File: src/rtl/truth_pkg.sv
// Shared definitions for the truth-table checker: gate encodings, FSM states,
// the captured-row layout and the reference gate function.
package truth_pkg;

  typedef enum logic [2:0] {
    OP_NAND = 3'd0,
    OP_AND  = 3'd1,
    OP_OR   = 3'd2,
    OP_XOR  = 3'd3,
    OP_NOTA = 3'd4,
    OP_NOR  = 3'd5,
    OP_XNOR = 3'd6,
    OP_RSVD = 3'd7
  } op_e;

  typedef enum logic [1:0] {
    S_IDLE = 2'd0,
    S_RUN  = 2'd1,
    S_DONE = 2'd2
  } state_e;

  typedef struct packed {
    logic a;
    logic b;
    logic out;
  } row_t;

  // Reserved op yields 0 here; the checker flags every such row as a mismatch.
  function automatic logic gate_exp(input op_e op, input logic a, input logic b);
    case (op)
      OP_NAND: gate_exp = ~(a & b);
      OP_AND:  gate_exp = a & b;
      OP_OR:   gate_exp = a | b;
      OP_XOR:  gate_exp = a ^ b;
      OP_NOTA: gate_exp = ~a;
      OP_NOR:  gate_exp = ~(a | b);
      OP_XNOR: gate_exp = ~(a ^ b);
      default: gate_exp = 1'b0;
    endcase
  endfunction

endpackage

File: src/rtl/gate_ref.sv
// Combinational reference gate: expected output for one row under a given op.
module gate_ref
  import truth_pkg::*;
(
  input  op_e  op,
  input  logic a,
  input  logic b,
  output logic exp
);

  assign exp = gate_exp(op, a, b);

endmodule

File: config.mk
export PLATFORM = asap7
export DESIGN_NAME = gate_ref
export DESIGN_NICKNAME = d
export VERILOG_FILES = /design/src/rtl/truth_pkg.sv /design/src/rtl/gate_ref.sv
export SDC_FILE = /design/constraint.sdc
export NUM_CORES = 1
export LEC_CHECK = 0
export ABC_AREA = 1
export ABC_CLOCK_PERIOD_IN_PS = 270
export BUFFER_PORTS_ARGS = -buffer_cell BUFx2_ASAP7_75t_R
export CAP_MARGIN = 20
export CORE_AREA = 2 2 6.1 6.3
export CORNER = TC
export DETAILED_ROUTE_END_ITERATION = 8
export DIE_AREA = 0 0 8.1 8.3
export MAX_ROUTING_LAYER = M5
export PLACE_DENSITY = 0.39
export REMOVE_ABC_BUFFERS = 1
export SETUP_SLACK_MARGIN = 2.0
export SLEW_MARGIN = 20
export SYNTH_ARGS = -nofsm -noshare
export SYNTH_HDL_FRONTEND = slang
export SYNTH_SLANG_ARGS = --single-unit
File: constraint.sdc
# times in ps, capacitances in fF
create_clock -name vclk -period 270
set_input_delay 67.5 -clock vclk [all_inputs]
set_output_delay 67.5 -clock vclk [all_outputs]
set_load 1 [all_outputs]
==> results.py, run 1 <==
metrics = {
    "timing": {
        "max_freq_ghz": 3.96,
        "period_share_pct": 93.5,
        "fin_tns_setup_ps": 0,
        "finalWorstPathRequiredPeriod_ps": 253,
        "tightest_slew_ps": 27.2,
        "slew_viol_final": 0,
        "max_slew_margin_pct": 91.5,
        "setup_viol": 0,
        "rsz0062_at_grt": "no",
        "finalHoldViolations": 0,
        "fin_ws_ps": 17.5,
    },
    "worst_setup_path": {
        "crit_arrival_ps": 185,
        "worstSetupStartpointType": "input pin",
        "crit_required_ps": 203,
        "path_max_fanout": 4,
        "cp-end-kind": "output port",
        "startpoint": "op[1]",
        "crit_type": "in -> out",
    },
    "global_route": {
        "grt.total_usage_pct": 0.828,
        "gr-max-usage-layer": "M2",
        "grt_max_degree": 5,
        "m4_usage_pct": 0.720,
        "gr-usage-m3_pct": 0.696,
        "grt_pass1_wl_um": 58,
        "use_m2_pct": 1.75,
        "grt_overflow": 0,
        "first_global_vias": 144,
    },
    "floorplanning": {
        "core_area_um2": 16.2,
        "fp-row-count": 15,
        "start_util_pct": 11.1,
        "die_area_um2": 67.2,
        "dieHeight_um": 8.30,
        "pin_count": 6,
        "dieWidth_um": 8.10,
    },
    "layout": {
        "seq_cells": 0,
        "fin_nets": 31,
        "drive_above_1_share_pct": 45.8,
        "antenna_cells": 0,
        "seq_area_um2": 0,
        "clock_buffers": 0,
        "final_cell_count_no_fill": 54,
        "area_growth_pct": 73.2,
    },
    "synthesis": {
        "netlist_area_um2": 1.79,
        "yosys.area.top_type": "NOR2x1",
        "yosys-top-cells-area": "NOR2x1 (24%), NOR2x2 (16%), AOI21x1 (13%)",
        "synth_comb_area_leader": "simple AND/OR/NAND/NOR gates",
        "synth.top_cell.area_share_pct": 24.4,
        "ys_warn_count": 1,
        "synth_most_common_cell": "NOR2x1",
        "synth-compound-area-share_pct": 33.3,
        "synth_simple_gate_area_share_pct": 58.5,
        "synth-xor-area-share_pct": 0,
        "netlist_top_cells_count": "NOR2x1 (5), AOI21x1 (2), INVx1 (2), NAND2x1 (2), NOR2x2 (2)",
        "synth_fa_ha_area_share_pct": 0,
        "avgSynthCellArea_um2": 0.0996,
        "ys_seq_area_share_pct": 0,
        "synth_cell_types": 10,
        "synth_cells": 18,
    },
    "placed_design": {
        "dp_slack_ps": 16.0,
        "dp_hpwl_um": 35,
        "gp_congestion": 0.506,
        "port_buffers": 6,
        "dpl.cell_count": 54,
    },
    "drt": {
        "dr.pass1.iters": 2,
        "drcViolationCount": 0,
        "drt-wirelength-per-cell_um": 0.630,
        "drtIter0Drc": 1,
        "drt_wl_total_um": 34,
        "final_antenna_net_count": 0,
        "drt-vias-per-instance": 2.65,
        "vias": 143,
    },
    "status": {
        "status": "finished clean",
    },
    "power_and_ir_drop": {
        "ir_drop_uv": 480,
        "p_per_area_nw_per_um2": 2830,
        "leakagePower_nw": 1.67,
    },
    "clock_network": {
        "post_cts_resize_count": 0,
        "postCtsHoldBufs": 0,
        "cts_post_setup_buffers_inserted": 0,
    },
    "flow_run": {
        "maxCapViolCount": 0,
    },
    "hold_path": {
        "hold_start": "op[0]",
        "hold_class": "in -> out",
    },
}
[metal layers]
metal  wire, um  up-vias  share of wire (%)
M2           18       68                 53
M3            8        6                 24
M1            -       69                  -
M6            0        0                  0
M5            0        0                  0
M4            8        0                 24
M7            0        -                  0
[power breakdown]
| part | leakage (nW) | internal, mW | switching [mW] | total [mW] |
|---|---|---|---|---|
| combinational | 1.67 | 0.00388 | 0.00492 | 0.00880 |
| clock | 0 | 0 | 0 | 0 |
| sequential | 0 | 0 | 0 | 0 |
[layout by cell type (no fill, tap or decap)]
master,netlist,final
OAI21x1,1,1
AOI22x1,1,1
AND2x4,1,1
INVx1,2,2
NOR2x2,2,2
NAND2x1,2,2
AOI21x1,2,2
BUFx2,0,6
OA21x2,1,1
INVx2,1,1
NOR2x1,5,5
[kinds of logic (layout without fill, tap and decap cells)]
group / Yosys count / count (layout)
AND/OR/NAND/NOR: 10 / 10
buffers and inverters: 3 / 9
AO/OA/AOI/OAI: 5 / 5
[worst max-delay path: stages]
cell     delay, ps
BUFx2           22
INVx2           13
NOR2x2          11
INVx1           12
OAI21x1         11
NOR2x1          16
NOR2x2          12
BUFx2           20
[per-stage QoR]
| stage | util (%) | instance area (um2) | power [mW] | hold WS [ps] |
|---|---|---|---|---|
| floorplan | - | 1.79 | 0.00542 | 159 |
| global placement | 19.2 | 3.11 | 0.00896 | 198 |
| detailed placement | 19.2 | 3.11 | 0.00895 | 198 |
| CTS | 19.2 | 3.11 | 0.00896 | 198 |
| global route | 19.2 | 3.11 | 0.00927 | 200 |
| finish | 19.2 | 3.11 | 0.00880 | 197 |
[worst paths after layout]
| kind | to | depth (start not counted) |
|---|---|---|
| setup / recovery | exp | 8 |
| hold / removal | exp | 5 |
[area by class of cell]
type,count,area (um2)
fillers,76,13.1
inverters,3,0.146
multi-input cells,15,1.65
well taps,30,0.875
repair buffers,6,0.437
Note: power is estimated with default switching activity, not from simulation.
==> run 2, diff against run 1 <==
--- a/config.mk
+++ b/config.mk
@@ -5,7 +5,6 @@
 export SDC_FILE = /design/constraint.sdc
 export NUM_CORES = 1
 export LEC_CHECK = 0
-export ABC_AREA = 1
 export ABC_CLOCK_PERIOD_IN_PS = 270
 export BUFFER_PORTS_ARGS = -buffer_cell BUFx2_ASAP7_75t_R
 export CAP_MARGIN = 20
@@ -14,7 +13,7 @@
 export DETAILED_ROUTE_END_ITERATION = 8
 export DIE_AREA = 0 0 8.1 8.3
 export MAX_ROUTING_LAYER = M5
-export PLACE_DENSITY = 0.39
+export PLACE_DENSITY = 0.35
 export REMOVE_ABC_BUFFERS = 1
 export SETUP_SLACK_MARGIN = 2.0
 export SLEW_MARGIN = 20
==> results.py, run 2 <==
metrics = {
    "status": {
        "status": "finished clean",
    },
    "power_and_ir_drop": {
        "p_int_mw": 0.00315,
        "swShare_pct": 47.9,
        "leakagePower_nw": 1.25,
        "p_switching_mw": 0.00291,
        "clockPowerShare_pct": 0,
        "ir_drop_uv": 407,
        "comb_power_share_pct": 100.0,
        "p_per_area_nw_per_um2": 2450,
        "seqPwrFrac_pct": 0,
    },
    "layout": {
        "antenna_cells": 0,
        "multi_input_area_um2": 1.04,
        "final_common_cell": "BUFx2",
        "fill_cells": 76,
        "final_cell_mix": "BUFx2 (6), NOR2x1 (2), AND3x1 (2), OA21x2 (2)",
        "fin_nets": 25,
        "final_cell_count_no_fill": 48,
        "area_growth_pct": 113,
        "drive_above_1_share_pct": 55.6,
        "seq_cells": 0,
        "clock_buffers": 0,
        "seq_area_um2": 0,
    },
    "clock_network": {
        "postCtsHoldBufs": 0,
        "post_cts_resize_count": 0,
        "cts_post_setup_buffers_inserted": 0,
    },
    "placed_design": {
        "port_buffers": 6,
        "dp_slack_ps": 16.6,
        "gp_congestion": 0.482,
        "dpl.cell_count": 48,
        "dp_hpwl_um": 33.9,
    },
    "drt": {
        "dr.pass1.iters": 2,
        "drt-vias-per-instance": 2.44,
        "drcViolationCount": 0,
        "drt_wl_total_um": 35,
        "final_antenna_net_count": 0,
        "drtIter0Drc": 6,
        "vias": 117,
        "drt-wirelength-per-cell_um": 0.729,
    },
    "timing": {
        "setup_viol": 0,
        "fin_ws_ps": 16.9,
        "max_slew_margin_pct": 92.4,
        "period_share_pct": 93.7,
        "slew_viol_final": 0,
        "tightest_slew_ps": 24.2,
        "finalWorstPathRequiredPeriod_ps": 253,
        "max_freq_ghz": 3.95,
        "rsz0062_at_grt": "no",
        "finalHoldViolations": 0,
        "fin_tns_setup_ps": 0,
    },
    "hold_path": {
        "hold_class": "in -> out",
    },
    "flow_run": {
        "maxCapViolCount": 0,
    },
    "floorplanning": {
        "fp-row-count": 15,
        "pin_count": 6,
        "dieWidth_um": 8.10,
        "die_area_um2": 67.2,
        "dieHeight_um": 8.30,
        "core_area_um2": 16.2,
        "start_util_pct": 7.20,
    },
    "worst_setup_path": {
        "worstSetupStartpointType": "input pin",
        "cp-end-kind": "output port",
        "crit_required_ps": 203,
        "crit_type": "in -> out",
        "path_max_fanout": 4,
        "crit_arrival_ps": 186,
    },
    "synthesis": {
        "yosys-top-cells-area": "OA21x2 (18%), AND3x1 (15%), AOI211x1 (15%)",
        "yosys.area.top_type": "OA21x2",
        "netlist_area_um2": 1.17,
        "netlist_top_cells_count": "AND3x1 (2), NOR2x1 (2), OA21x2 (2)",
        "avgSynthCellArea_um2": 0.0972,
        "synth.top_cell.area_share_pct": 17.5,
        "synth_cell_types": 9,
        "synth_cells": 12,
        "ys_seq_area_share_pct": 0,
        "ys_warn_count": 1,
    },
    "global_route": {
        "grt.total_usage_pct": 0.842,
        "grt_pass1_wl_um": 57,
        "grt_overflow": 0,
        "grt_max_degree": 6,
        "first_global_vias": 124,
    },
}
-- run 2: path summary, 6_finish.rpt --
path | cells past startpoint | from | slack [ps] | to
hold / removal | 4 | a | 195 | exp
setup / recovery | 5 | op[1] | 17 | exp
-- run 2: area by class of cell --
cell class	count	share of cell area, %
timing repair buffer	6	17.6
tap	30	35.3
multi-input combinational	10	41.8
inverter	2	5.29
-- run 2: worst max-delay path: stages --
cell	delay, ps
BUFx2	23
AND3x1	21
OR4x1	36
OA21x2	18
BUFx2	19
-- run 2: cells by family (layout without fill, tap and decap cells) --
group / count (synthesis) / in the layout / synth area share [%]
AOI/OAI and AO/OA: 5 / 5 / 50.0
buffers and inverters: 2 / 8 / 11.2
and+or+nand+nor: 5 / 5 / 38.7
-- run 2: power groups by stage --
stage	Clock, mW	Sequential (mW)	Combinational [mW]
after floorplan	0	0	0.00300
after global placement	0	0	0.00597
after detailed placement	0	0	0.00610
after CTS	0	0	0.00611
after global routing	0	0	0.00638
final	0	0	0.00606
-- run 2: metal layers --
layer  GRT usage [%]  wire, um
M6                 -         0
M5                 0         0
M2              1.50        15
M7                 -         0
M3             0.743         8
M4              1.02        10
-- run 2: metrics by stage --
stage / area, um2 / hold WS, ps / util, % / total power, mW
6_report: 2.48 / 195 / 15.3 / 0.00606
4_1_cts: 2.48 / 195 / 15.3 / 0.00611
3_3_place_gp: 2.48 / 194 / 15.3 / 0.00597
3_5_place_dp: 2.48 / 195 / 15.3 / 0.00610
5_1_grt: 2.48 / 198 / 15.3 / 0.00638
2_1_floorplan: 1.17 / 157 / - / 0.00300
==> run 3, diff against run 2 <==
--- a/config.mk
+++ b/config.mk
@@ -6,7 +6,7 @@
 export NUM_CORES = 1
 export LEC_CHECK = 0
 export ABC_CLOCK_PERIOD_IN_PS = 270
-export BUFFER_PORTS_ARGS = -buffer_cell BUFx2_ASAP7_75t_R
+export BUFFER_PORTS_ARGS = -buffer_cell BUFx3_ASAP7_75t_R
 export CAP_MARGIN = 20
 export CORE_AREA = 2 2 6.1 6.3
 export CORNER = TC
==> results.py, run 3 (synthesis results as in run 2) <==
metrics = {
    "floorplanning": {
        "dieHeight_um": 8.30,
        "core_area_um2": 16.2,
        "dieWidth_um": 8.10,
        "die_area_um2": 67.2,
        "start_util_pct": 7.20,
        "fp-row-count": 15,
        "pin_count": 6,
    },
    "worst_setup_path": {
        "path_max_fanout": 3,
        "slowest_stage": "OR4x1",
        "crit_arrival_ps": 181,
        "crit_top_cell": "BUFx3",
        "worstSetupStartpointType": "input pin",
        "path_buf_inv": 3,
        "cp_cell_sequence": "BUFx3 > INVx2 > AND3x1 > OR4x1 > OA21x2 > BUFx3",
        "crit_type": "in -> out",
        "startpoint": "op[2]",
        "cp-end-kind": "output port",
        "crit_cells": 6,
        "critPathTopFamily": "simple AND/OR/NAND/NOR gates",
        "crit_required_ps": 203,
        "critPathMaxStageDelay_ps": 37,
    },
    "layout": {
        "final_cell_mix": "BUFx3 (6), NOR2x1 (2), AND3x1 (2), OA21x2 (2)",
        "multi_input_area_um2": 1.04,
        "fin_nets": 25,
        "antenna_cells": 0,
        "final_common_cell": "BUFx3",
        "fill_cells": 66,
        "drive_above_1_share_pct": 55.6,
        "seq_cells": 0,
        "seq_area_um2": 0,
        "clock_buffers": 0,
        "area_growth_pct": 120,
    },
    "drt": {
        "dr.pass1.iters": 1,
        "vias": 130,
        "drcViolationCount": 0,
        "drt-wirelength-per-cell_um": 0.729,
        "final_antenna_net_count": 0,
        "drt-vias-per-instance": 2.71,
        "drt_wl_total_um": 35,
        "drtIter0Drc": 0,
    },
    "power_and_ir_drop": {
        "leakagePower_nw": 1.45,
        "p_per_area_nw_per_um2": 2610,
        "ir_drop_uv": 378,
        "power_mw": 0.00670,
    },
    "hold_path": {
        "hold_class": "in -> out",
        "hold_start": "a",
        "whs_path_depth": 4,
        "whs_endpoint": "exp",
    },
    "clock_network": {
        "post_cts_resize_count": 0,
        "cts_post_setup_buffers_inserted": 0,
        "postCtsHoldBufs": 0,
    },
    "global_route": {
        "grt_pass1_wl_um": 54,
        "grt_overflow": 0,
        "grt.total_usage_pct": 0.787,
        "first_global_vias": 123,
        "grt_max_degree": 6,
    },
    "timing": {
        "period_share_pct": 92.1,
        "rsz0062_at_grt": "no",
        "slew_viol_final": 0,
        "whs_ps": 191,
        "max_freq_ghz": 4.02,
        "max_slew_margin_pct": 93.6,
        "fin_tns_setup_ps": 0,
        "setup_viol": 0,
        "tightest_slew_ps": 20.4,
        "finalWorstPathRequiredPeriod_ps": 249,
        "finalHoldViolations": 0,
    },
    "flow_run": {
        "maxCapViolCount": 0,
    },
    "status": {
        "status": "finished clean",
    },
    "placed_design": {
        "gp_congestion": 0.481,
        "port_buffers": 6,
        "dp_hpwl_um": 33.2,
    },
}
-- run 3: worst max path at each step --
stage and to:
2_1_floorplan exp, 3_3_place_gp exp, 3_5_place_dp exp, 4_1_cts exp
5_1_grt exp, 6_report exp
-- run 3: per-stage QoR --
stage / area (um2) / worst slack [ps] / util, % / std cells
after floorplan: 1.17 / 60.6 / - / 12
after global placement: 2.57 / 23.3 / 15.9 / 48
after detailed placement: 2.57 / 21.7 / 15.9 / 48
after CTS: 2.57 / 21.5 / 15.9 / 48
after global routing: 2.57 / 17.9 / 15.9 / 48
final: 2.57 / 21.4 / 15.9 / 48
-- run 3: layout make-up --
type,instances,area share (%)
Multi-Input combinational cell,10,40.3
Inverter,2,5.11
Timing Repair Buffer,6,20.5
Tap cell,30,34.1
-- run 3: power breakdown --
part,internal (mW),leakage [nW],switching [mW]
Clock,0,0,0
Sequential,0,0,0
Combinational,0.00379,1.45,0.00291
-- run 3: per-layer routing --
metal | routed length (um) | GRT usage, % | vias to the layer above
M3 | 7 | 0.650 | 10
M5 | 0 | 0 | 0
M4 | 7 | 0.540 | 0
M2 | 19 | 1.81 | 64
M7 | 0 | - | -
M1 | - | - | 56
M6 | 0 | - | 0
